## config.mk

```make
export PLATFORM = asap7
export DESIGN_NAME = ysyx_22050854_mem_arbiter
export DESIGN_NICKNAME = d
export VERILOG_FILES = /design/src/rtl/ysyx_22050854_mem_arbiter.sv
export SDC_FILE = /design/constraint.sdc
export NUM_CORES = 1
export LEC_CHECK = 0
export ABC_AREA = 0
export BUFFER_PORTS_ARGS = -buffer_cell BUFx4_ASAP7_75t_R
export CELL_PAD_IN_SITES_DETAIL_PLACEMENT = 0
export CELL_PAD_IN_SITES_GLOBAL_PLACEMENT = 1
export CORE_ASPECT_RATIO = 2
export CORE_MARGIN = 3
export CORE_UTILIZATION = 38
export CORNER = BC
export CTS_CLUSTER_SIZE = 30
export DETAILED_ROUTE_END_ITERATION = 12
export GPL_TIMING_DRIVEN = 1
export PLACE_DENSITY_LB_ADDON = 0.25
export SLEW_MARGIN = 20
export SYNTH_ARGS = -nofsm -noshare
export SYNTH_HDL_FRONTEND = slang
export SYNTH_SLANG_ARGS = --single-unit
export TNS_END_PERCENT = 100
```

## constraint.sdc

```tcl
# times in ps, capacitances in fF
create_clock -name clk -period 520 [get_ports clk]
set_input_delay 26 -clock clk [delete_from_list [all_inputs] [get_ports clk]]
set_output_delay 26 -clock clk [all_outputs]
set_load 5 [all_outputs]
```

## src/rtl/ysyx_22050854_mem_arbiter.sv

```systemverilog
// ysyx_22050854_mem_arbiter
// Shares one 64-bit memory port between instruction fetch (IF, read-only)
// and load/store (LS, read/write). Only one transaction is outstanding at a
// time. Responses are width-adjusted per requester, and a transaction that
// never gets a memory response is closed with an error pulse.
module ysyx_22050854_mem_arbiter #(
  parameter logic       LS_PRIO = 1'b1,
  parameter logic [7:0] TIMEOUT = 8'd255
) (
  input  logic        clk,
  input  logic        rst,
  input  logic        if_req,
  input  logic [31:0] if_addr,
  output logic        if_rvalid,
  output logic [31:0] if_rdata,
  input  logic        ls_req,
  input  logic        ls_we,
  input  logic [63:0] ls_addr,
  input  logic [63:0] ls_wdata,
  input  logic [63:0] ls_wmask,
  output logic        ls_rvalid,
  output logic [63:0] ls_rdata,
  output logic        err,
  output logic        mem_req,
  output logic        mem_we,
  output logic [63:0] mem_addr,
  output logic [63:0] mem_wdata,
  output logic [63:0] mem_wmask,
  input  logic        mem_gnt,
  input  logic        mem_rvalid,
  input  logic [63:0] mem_rdata
);

  localparam logic [1:0] IDLE = 2'd0;
  localparam logic [1:0] REQ  = 2'd1;
  localparam logic [1:0] WAIT = 2'd2;
  localparam logic [1:0] RESP = 2'd3;

  logic [1:0]  state;
  logic [7:0]  cnt;
  logic        rr_ls;      // round-robin preference: 1 = LS goes first on a tie
  logic        gnt_ls;     // requester owning the current transaction: 1 = LS
  logic        pick_ls;
  logic        wait_done;
  logic [63:0] resp_data;

  // Select the 32-bit instruction word out of a 64-bit memory beat.
  function automatic logic [31:0] fetch_word(input logic [63:0] data, input logic hi);
    return hi ? data[63:32] : data[31:0];
  endfunction

  // Arbitration choice, WAIT exit condition and response payload.
  // A real response wins over the timeout; a timed-out response carries zero data.
  always_comb begin
    pick_ls   = ls_req && (!if_req || LS_PRIO || rr_ls);
    wait_done = mem_rvalid || (cnt == TIMEOUT);
    resp_data = mem_rvalid ? mem_rdata : 64'd0;
  end

  // Transaction FSM; every output is a register so nothing combinational leaks to either side.
  always_ff @(posedge clk) begin
    if (!rst) begin
      state     <= IDLE;
      cnt       <= 8'd0;
      rr_ls     <= 1'b1;
      gnt_ls    <= 1'b0;
      if_rvalid <= 1'b0;
      if_rdata  <= 32'd0;
      ls_rvalid <= 1'b0;
      ls_rdata  <= 64'd0;
      err       <= 1'b0;
      mem_req   <= 1'b0;
      mem_we    <= 1'b0;
      mem_addr  <= 64'd0;
      mem_wdata <= 64'd0;
      mem_wmask <= 64'd0;
    end else begin
      if_rvalid <= 1'b0;
      ls_rvalid <= 1'b0;
      err       <= 1'b0;
      case (state)
        IDLE: begin
          if (if_req || ls_req) begin
            gnt_ls  <= pick_ls;
            mem_req <= 1'b1;
            state   <= REQ;
            if (pick_ls) begin
              mem_we    <= ls_we;
              mem_addr  <= ls_addr;
              mem_wdata <= ls_wdata;
              mem_wmask <= ls_wmask;
            end else begin
              mem_we    <= 1'b0;
              mem_addr  <= {32'd0, if_addr};
              mem_wdata <= 64'd0;
              mem_wmask <= 64'd0;
            end
          end
        end
        REQ: begin
          if (mem_gnt) begin
            mem_req <= 1'b0;
            cnt     <= 8'd0;
            state   <= WAIT;
          end
        end
        WAIT: begin
          if (wait_done) begin
            state <= RESP;
            err   <= !mem_rvalid;
            if (gnt_ls) begin
              ls_rvalid <= 1'b1;
              ls_rdata  <= resp_data;
            end else begin
              if_rvalid <= 1'b1;
              if_rdata  <= fetch_word(resp_data, mem_addr[2]);
            end
          end else begin
            cnt <= cnt + 8'd1;
          end
        end
        RESP: begin
          state <= IDLE;
          rr_ls <= !gnt_ls;
        end
        default: state <= IDLE;
      endcase
    end
  end

endmodule

```

==> results of run 1 <==
## how the worst max path moves through the flow
stage          startpoint      endpoint  cells after the start  slack [ps]
6_report           gnt_ls  ls_rdata[51]                      6         199
5_1_grt            gnt_ls  ls_rdata[51]                      6         189
4_1_cts            gnt_ls  ls_rdata[51]                      6         205
3_5_place_dp       gnt_ls  ls_rdata[51]                      6         200
3_3_place_gp       gnt_ls  ls_rdata[55]                      6         201
2_1_floorplan      cnt[0]        cnt[3]                      5         333
## area by class of cell
type	instances	share of cell area, %
clock inverters	3	0.197
flip-flops and latches	304	29.9
repair buffers	1014	31.1
inverters	305	4.52
clock buffers	23	2.03
well taps	238	2.34
multi-input cells	865	29.9
## timing repair
action | in CTS | in global routing
setup endpoints to repair | 0 | 0
hold buffers | 392 | 18
endpoints found under the hold margin | 259 | 18
## state kept, by name, indices dropped and copies added (netlist names)
register / flops
mem_req: 1
ls_rdata: 64
if_rvalid: 1
err: 1
mem_addr: 64
mem_wmask: 64
state: 2
mem_we: 1
gnt_ls: 1
cnt: 8
ls_rvalid: 1
if_rdata: 32
mem_wdata: 64
## synth_stat cells, types with 3 or more instances
cell type | count | area [um^2]
DFFHQNx1 | 304 | 88.6
BUFx3 | 9 | 0.787
BUFx2 | 116 | 8.46
OA21x2 | 36 | 3.67
OR4x1 | 3 | 0.306
AO22x1 | 193 | 25.3
NAND2x1 | 34 | 2.97
OR3x1 | 4 | 0.350
AND3x1 | 7 | 0.612
INVx1 | 304 | 13.3
AO221x2 | 4 | 0.642
AND5x1 | 7 | 0.816
NOR2x1 | 8 | 0.700
AND2x2 | 266 | 23.3
AO21x1 | 194 | 17.0
OA211x2 | 97 | 11.3
## per-stage QoR
| stage | setup WS (ps) | std cells | power [mW] | hold slack, ps |
|---|---|---|---|---|
| CTS | 205 | 2732 | 2.24 | 0.0205 |
| finish | 199 | 2752 | 2.23 | 3.30 |
| detailed placement | 200 | 2314 | 1.54 | 42.6 |
| global placement | 201 | 2314 | 1.54 | 42.5 |
| floorplan | 333 | 1601 | 1.34 | 35.4 |
| global route | 189 | 2752 | 2.29 | 0.0786 |
## layer usage
metal | up-vias | wire length, um | track usage (%)
M3 | 1174 | 2860 | 16.5
M7 | - | 0 | 0
M5 | 2 | 455 | 3.66
M2 | 9296 | 2600 | 20.4
M1 | 7065 | - | -
M4 | 251 | 1310 | 7.28
M6 | 0 | 0 | 0
## cell families (layout without fill, tap and decap cells)
logic type	after synthesis	in the layout	synth area share, %
compound gates	529	529	29.3
buf+inv	432	1345	11.5
simple gates	336	336	14.9
flops	304	304	44.3
## worst max-delay path: cells and delay by family, from the launching register on
kind | cells | cell delay [ps]
AOI/OAI and AO/OA | 2 | 38
buffers and inverters | 3 | 118
DFF | 1 | 36
and+or+nand+nor | 1 | 94
## power breakdown
part / internal (mW) / switching, mW / total [mW]
clock: 0.330 / 0.321 / 0.651
sequential: 0.949 / 0.0196 / 0.969
combinational: 0.327 / 0.281 / 0.608
total: 1.61 / 0.622 / 2.23
==> run metrics, run 1 <==
vias per std cell between 6 and 7; DRT antenna net count 0; clk root buf BUFx8; syn_nets 1896; Congestion Overflow GR 0; setup tns final 0 ps; Hold Crit Depth 4; Synth Flop Type DFFHQNx1; fillcell total 2554; placed cell areas 259 um^2; Fin. Hold Viols 0; DR WL/cell 2.63 um; Max stage delay on crit path 94 ps; final net count 2801; chip height 38.4 um; largest net degree at the start of global routing 133; # Post-CTS Setup Buffers 0; worst r2r src gnt_ls; worst-case clock skew 7.52 ps; CP max stage cell AND4x2; total iterations of the first detailed-routing run 4; Post-Synthesis Cells 1601; post-route cell area slightly below 300 um^2; PD cells 7520 mW/mm^2; crit path DAT 379 ps; vias in the first global route 16700; Worst EP required between 500 and 600 ps; area grow syn2layout 48.1%; endpoints failing setup 0; Worst-path clk slew 17 ps; clock sink count slightly above 300; cts repair resizes 0; All-Layer GR Usage 9.61%; via count about 18000; Setup CP Type flip-flop to flip-flop; post-synthesis sequential area ratio 44.3%; DRT iter0 DRCs between 300 and 400; Max Freq 3110 MHz; CTS Buf Count 16; CTS tree done; Clk Latency, worst-skew pair 67 ps; H-tree levels 1; WL final 7.23 mm; multi-input logic area between 80 and 90 um^2; Tightest Hold Check Type primary input to flip-flop; fin. max-slew vios 0; Seq. cell area 88.6 um^2; Peak supply drop 0.00727 V; leading cell type in the layout, fill and taps excluded BUFx4; Die ar. 854 um^2; I/O Buffers about 590; crit start category flip-flop; most frequent cells in the layout 587 x BUFx4, 411 x BUFx2, 304 x INVx1, 304 x DFFHQNx1, 266 x AND2x2; fraction of layout cells with a size suffix above 1 57.6%; worst hold endpoint mem_wdata[21]; synth warn 1; synthesized area per cell about 0.12 um^2; io pins 588; first-pass GRT wire length 10.3 mm; Core Rows between 100 and 150; Core ar. between 500 and 600 um^2; min-delay src ls_wdata[21]; Slew @ Worst Pin 183 ps; Mapped Area 200 um^2; RSZ-0062 raised after global routing no; Yosys cell types 27; Die W between 20 and 25 um; Bufs on Longest Clock Path 3; critical path endpoint category flip-flop; initial core utilization 38.5%; status complete, no violations; Residual DRC 0; ant diodes 0; worst-path cell chain BUFx3 -> INVx3 -> AND4x2 -> BUFx6f -> AO21x1 -> OA211x2; worst r2r path cells 6; Final HPWL DP 5.33 mm; Layout Utilization 57.1%; Tmin final 321 ps; period utilisation layout just over 60%; R2R setup slack just under 200 ps; slew margin rel. 42.9%; Static Leak 196 nW; synthesized flop and latch total slightly above 300; GP Congestion 0.550; Max Cap Viol 0; ys async rst share 0%; Crit Path Max Fanout 59; FF-to-FF End ls_rdata[51]
(Power assumes the default switching activity.)
==> run 2, diff against run 1 <==
--- a/config.mk
+++ b/config.mk
@@ -11,7 +11,7 @@
 export CELL_PAD_IN_SITES_GLOBAL_PLACEMENT = 1
 export CORE_ASPECT_RATIO = 2
 export CORE_MARGIN = 3
-export CORE_UTILIZATION = 38
+export CORE_UTILIZATION = 35
 export CORNER = BC
 export CTS_CLUSTER_SIZE = 30
 export DETAILED_ROUTE_END_ITERATION = 12
==> constraint.sdc (replaced) <==
# times in ps, capacitances in fF
create_clock -name clk -period 295 [get_ports clk]
set_input_delay 14.75 -clock clk [delete_from_list [all_inputs] [get_ports clk]]
set_output_delay 14.75 -clock clk [all_outputs]
set_load 5 [all_outputs]
==> run metrics, run 2 (synthesis gave the netlist of run 1 again) <==
status complete, no violations (unchanged); fin. max-slew vios 0 (unchanged); period utilisation layout 84.9% (was 61.7%); worst-path cell chain INVx1 -> AND2x2 -> NAND2x1 -> BUFx6f -> OA211x2 (was BUFx3 -> INVx3 -> AND4x2 -> BUFx6f -> AO21x1 -> OA211x2); DRT antenna net count 0 (unchanged); min-delay src rst (was ls_wdata[21]); vias in the first global route 17300 (was 16700); area grow syn2layout 60.2% (was 48.1%); routed wl M4 1.40 mm (was 1.31 mm); ant diodes 0 (unchanged); H-tree levels 1 (unchanged); critical path endpoint category flip-flop (unchanged); CP max stage cell DFFHQNx1 (was AND4x2); Max Cap Viol 0 (unchanged); FF-to-FF End ls_rdata[52] (was ls_rdata[51]); Fin. Hold Viols 0 (unchanged); fillcell total 2812 (was 2554); Die W 22.9 um (was 22.2 um); leading cell type in the layout, fill and taps excluded BUFx2 (was BUFx4); Seq. cell area 88.6 um^2 (unchanged); WL final 7.63 mm (was 7.23 mm); crit path DAT 306 ps (was 379 ps); via count 19600 (was 17800); Cells after DPL 2337 (was 2314); slew margin rel. 49.4% (was 42.9%); Setup CP Type flip-flop to flip-flop (unchanged); GP Congestion 0.572 (was 0.550); chip height 39.8 um (was 38.4 um); worst-case clock skew 6.48 ps (was 7.52 ps); Max Freq 3990 MHz (was 3110 MHz); setup tns final 0 ps (unchanged); Cell Count, Final, Fillers Out 3090 (was 2752); worst r2r path cells 5 (was 6); CTS Buf Count 16 (unchanged); Bufs on Longest Clock Path 3 (unchanged); Congestion Overflow GR 0 (unchanged); routed wl M3 3.04 mm (was 2.86 mm); Slew @ Worst Pin 162 ps (was 183 ps); Hold Crit Depth 3 (was 4); critical path depth in cells 5 (was 6); Residual DRC 0 (unchanged); clock sink count 304 (unchanged); Max stage delay on crit path 58 ps (was 94 ps); Worst-path clk slew 17 ps (about the same); Final HPWL DP 5.46 mm (was 5.33 mm); post-route cell area 320 um^2 (was 296 um^2); fraction of layout cells with a size suffix above 1 62.5% (was 57.6%); PD cells 12600 mW/mm^2 (was 7520 mW/mm^2); endpoints failing setup 0 (unchanged); crit start category flip-flop (unchanged); Static Leak 212 nW (was 196 nW); Worst EP required 350 ps (was 578 ps); initial core utilization 35.4% (was 38.5%); I/O Buffers 587 (unchanged); multi-input logic area 88.5 um^2 (unchanged); placed cell areas 261 um^2 (was 259 um^2); Core Rows 124 (was 119); # Post-CTS Setup Buffers 0 (unchanged); Peak supply drop 0.00650 V (was 0.00727 V); worst hold endpoint ls_rdata[15] (was mem_wdata[21]); All-Layer GR Usage 9.41% (was 9.61%); CP Buf/Inv Count 2 (was 3); vias per std cell 6.35 (was 6.46); Total Power 4.04 mW (was 2.23 mW); DRT iter0 DRCs 259 (was 389); most frequent cells in the layout 729 x BUFx2, 587 x BUFx4, 304 x INVx1, 304 x DFFHQNx1, 266 x AND2x2 (was 587 x BUFx4, 411 x BUFx2, 304 x INVx1, 304 x DFFHQNx1, 266 x AND2x2); DR WL/cell 2.47 um (was 2.63 um); Core ar. 564 um^2 (was 519 um^2); final net count 3130 (was 2801); CTS tree done (unchanged); clk root buf BUFx8 (unchanged); critical path's top delay family flip-flops (was buffers and inverters); largest net degree at the start of global routing 108 (was 133); io pins 588 (unchanged); first-pass GRT wire length 10.7 mm (was 10.3 mm); final hold slack 3.05 ps (was 3.30 ps); total iterations of the first detailed-routing run 5 (was 4); Tightest Hold Check Type primary input to flip-flop (unchanged); Clk Latency, worst-skew pair 68 ps (was 67 ps); R2R setup slack 44 ps (was 199 ps); Die ar. 911 um^2 (was 854 um^2); RSZ-0062 raised after global routing no (unchanged); Tmin final 251 ps (was 321 ps); worst r2r src state[1] (was gnt_ls); Crit Path Max Fanout 64 (was 59); M2 WL 2.77 mm (was 2.60 mm)
[run 2: cell types whose count changed in the layout (fill, tap and decap cells not counted), moves of 2 or more]
cell,delta
BUFx12,-3
BUFx24,+2
BUFx3,+7
BUFx2,+318
BUFx6f,+5
INVx3,+2
BUFx16f,-2
[run 2: layout make-up]
cell class,count,share of cell area [%]
inverter,305,4.18
tap,248,2.26
clock buffer,21,1.80
clock inverter,4,0.105
sequential,304,27.7
multi-input combinational,865,27.6
timing repair buffer,1343,36.3
[run 2: report_power, final]
part | switching [mW] | internal, mW | leakage [nW]
Combinational | 0.532 | 0.685 | 156
Clock | 0.562 | 0.554 | 5.94
Sequential | 0.0359 | 1.67 | 49.7
[run 2: routing by layer]
layer  up-vias  track usage, %
M5           2            3.40
M4         217            8.19
M7           -               0
M6           0               0
M1        7722               -
M3        1374            15.8
M2       10300            19.4
[run 2: worst max-delay path by stage]
stage / from / to
6_report: state[1] / ls_rdata[52]
5_1_grt: state[0] / mem_addr[59]
4_1_cts: cnt[0] / ls_rdata[24]
3_5_place_dp: state[1] / ls_rdata[51]
3_3_place_gp: state[1] / if_rdata[22]
2_1_floorplan: cnt[0] / cnt[3]
[run 2: timing repair]
action / CTS / global route
hold buffers: 473 / 255
hold endpoints to repair: 294 / 135
gates resized for setup: 0 / 0
[run 2: per-stage QoR]
stage / utilization, % / setup slack (ps)
global route: 56.8 / 32.5
floorplan: - / 108
detailed placement: 46.3 / 72.1
global placement: 46.3 / 73.3
CTS: 53.5 / 63.7
finish: 56.8 / 44.5
[run 2: worst register-to-register path, stage by stage (launching register included)]
cell	delay (ps)
DFFHQNx1	58
INVx1	22
AND2x2	33
NAND2x1	20
BUFx6f	21
OA211x2	84
==> run 3, diff against run 2 <==
--- a/config.mk
+++ b/config.mk
@@ -11,7 +11,7 @@
 export CELL_PAD_IN_SITES_GLOBAL_PLACEMENT = 1
 export CORE_ASPECT_RATIO = 2
 export CORE_MARGIN = 3
-export CORE_UTILIZATION = 35
+export CORE_UTILIZATION = 38
 export CORNER = BC
 export CTS_CLUSTER_SIZE = 30
 export DETAILED_ROUTE_END_ITERATION = 12
==> constraint.sdc (replaced) <==
# times in ps, capacitances in fF
create_clock -name clk -period 240 [get_ports clk]
set_input_delay 12 -clock clk [delete_from_list [all_inputs] [get_ports clk]]
set_output_delay 12 -clock clk [all_outputs]
set_load 5 [all_outputs]
==> run metrics, run 3 (synthesis gave the netlist of run 1 again) <==
largest net degree at the start of global routing 73 (was 108); Bufs on Longest Clock Path 3 (unchanged); fraction of layout cells with a size suffix above 1 62.8% (was 62.5%); Max Cap Viol 0 (unchanged); Max Freq 4120 MHz (was 3990 MHz); vias per std cell 6.32 (was 6.35); CTS tree done (unchanged); Tmin final 243 ps (was 251 ps); area grow syn2layout 60.8% (was 60.2%); Core ar. 519 um^2 (was 564 um^2); Max stage delay on crit path 56 ps (was 58 ps); critical path's top delay family buffers and inverters (was flip-flops); Die W 22.2 um (was 22.9 um); H-tree levels 1 (unchanged); vias in the first global route 17500 (was 17300); All-Layer GR Usage 9.79% (was 9.41%); Setup WS post-layout -2.81 ps (was 44.5 ps); R2R setup slack -3 ps (was 44 ps); WL final 7.68 mm (was 7.63 mm); routed wl M3 3.25 mm (was 3.04 mm); final hold slack -0.744 ps (was 3.05 ps); Clk Latency, worst-skew pair 66 ps (was 68 ps); critical path depth in cells 6 (was 5); fin. max-slew vios 0 (unchanged); # Post-CTS Setup Buffers 0 (unchanged); Total Power 5.02 mW (was 4.04 mW); dpl ws 20.1 ps (was 72.1 ps); failing checks hold timing, setup timing; crit path DAT 300 ps (was 306 ps); DR WL/cell 2.48 um (was 2.47 um); worst-path cell chain INVx1 -> AND4x2 -> BUFx6f -> AO22x1 -> BUFx2 -> OA21x2 (was INVx1 -> AND2x2 -> NAND2x1 -> BUFx6f -> OA211x2); CP Buf/Inv Count 3 (was 2); CP max stage cell DFFHQNx1 (unchanged); setup tns final -7.84 ps (was 0 ps); Fin. Hold Viols 2 (was 0); via count 19600 (about the same); worst-case clock skew 5.42 ps (was 6.48 ps); Residual DRC 0 (unchanged); Core Rows 119 (was 124); RSZ-0062 raised after global routing no (unchanged); initial core utilization 38.5% (was 35.4%); status complete, but fails checks (was complete, no violations); Final HPWL DP 5.45 mm (was 5.46 mm); io pins 588 (unchanged); first-pass GRT wire length 10.5 mm (was 10.7 mm); worst hold endpoint ls_rvalid (was ls_rdata[15]); Setup CP Type flip-flop to flip-flop (unchanged); crit start category flip-flop (unchanged); Static Leak 213 nW (was 212 nW); FF-to-FF End ls_rdata[23] (was ls_rdata[52]); leading cell type in the layout, fill and taps excluded BUFx2 (unchanged); multi-input logic area 88.5 um^2 (unchanged); total iterations of the first detailed-routing run 5 (unchanged); Tightest Hold Check Type primary input to flip-flop (unchanged); min-delay src rst (unchanged); DRT antenna net count 0 (unchanged); Worst EP required 297 ps (was 350 ps); most frequent cells in the layout 734 x BUFx2, 586 x BUFx4, 304 x INVx1 (was 729 x BUFx2, 587 x BUFx4, 304 x INVx1, 304 x DFFHQNx1, 266 x AND2x2); slew margin rel. 53.9% (was 49.4%); Layout Utilization 61.9% (was 56.8%); worst r2r path cells 6 (was 5); fillcell total 2509 (was 2812); Worst-path clk slew 15 ps (was 17 ps); Die ar. 854 um^2 (was 911 um^2); chip height 38.4 um (was 39.8 um); Congestion Overflow GR 0 (unchanged); ant diodes 0 (unchanged); critical path endpoint category flip-flop (unchanged); Peak supply drop 0.0120 V (was 0.00650 V); Hold Crit Depth 2 (was 3); CTS Buf Count 16 (unchanged); I/O Buffers 587 (unchanged); worst r2r src state[1] (unchanged); final net count 3143 (was 3130); M2 WL 2.66 mm (was 2.77 mm); Crit Path Max Fanout 62 (was 64); period utilisation layout 101% (was 84.9%); clk root buf BUFx8 (unchanged); clock sink count 304 (unchanged); routed wl M4 1.32 mm (was 1.40 mm); Slew @ Worst Pin 148 ps (was 162 ps); DRT iter0 DRCs 392 (was 259); endpoints failing setup 3 (was 0); PD cells 15600 mW/mm^2 (was 12600 mW/mm^2); Seq. cell area 88.7 um^2 (was 88.6 um^2); GP Congestion 0.553 (was 0.572)
## run 3: cell types whose count changed in the layout (fill, tap and decap cells not counted), moves of 2 or more
cell / change
BUFx24: -2
BUFx12: +4
INVx3: -2
BUFx2: +5
BUFx3: +5
BUFx6f: +5
## run 3: what timing repair did
item                                   4_1_cts  5_1_grt
hold buffers                               474      258
gates resized for setup                      1        1
endpoints found under the hold margin      298      135
setup endpoints to repair                    1        1
## run 3: worst reg2reg max path, delay by kind of cell, from the launching register on
family	cells	stage delay [ps]
AO/OA/AOI/OAI	2	88
buffers and inverters	3	58
AND/OR/NAND/NOR	1	33
flip-flops	1	56
## run 3: layer usage
layer  share of wire [%]  track usage [%]
M2                    35             19.7
M3                    42             17.6
M4                    17             7.44
M5                   5.8             3.65
M6                     0                0
M7                     0                0
## run 3: power by group
group | internal, mW | switching [mW] | total, mW | leakage, nW
clock network | 0.732 | 0.681 | 1.41 | 6.35
registers | 2.06 | 0.0462 | 2.10 | 49.7
logic | 0.841 | 0.660 | 1.50 | 157
## run 3: how the worst max path moves through the flow
| stage | start | endpoint | slack [ps] |
|---|---|---|---|
| after global placement | state[1] | ls_rdata[51] | 22 |
| final | state[1] | ls_rdata[23] | -3 |
| after floorplan | cnt[0] | cnt[3] | 53 |
| after detailed placement | state[1] | ls_rdata[50] | 20 |
| after global routing | state[1] | ls_rdata[22] | 2 |
| after CTS | mem_addr[2] | mem_addr[2] | 2 |
## run 3: stage by stage
stage	cell area [um^2]	instances
2_1_floorplan	200	1601
6_report	321	3095
3_5_place_dp	261	2336
4_1_cts	303	2837
5_1_grt	321	3095
3_3_place_gp	261	2336
## run 3: final cells by class
type                            instances  area share (%)
Timing Repair Buffer                 1356            36.5
Clock inverter                          3          0.0953
Multi-Input combinational cell        865            27.5
Sequential cell                       304            27.6
Clock buffer                           24            1.93
Tap cell                              238            2.16
Inverter                              305            4.16
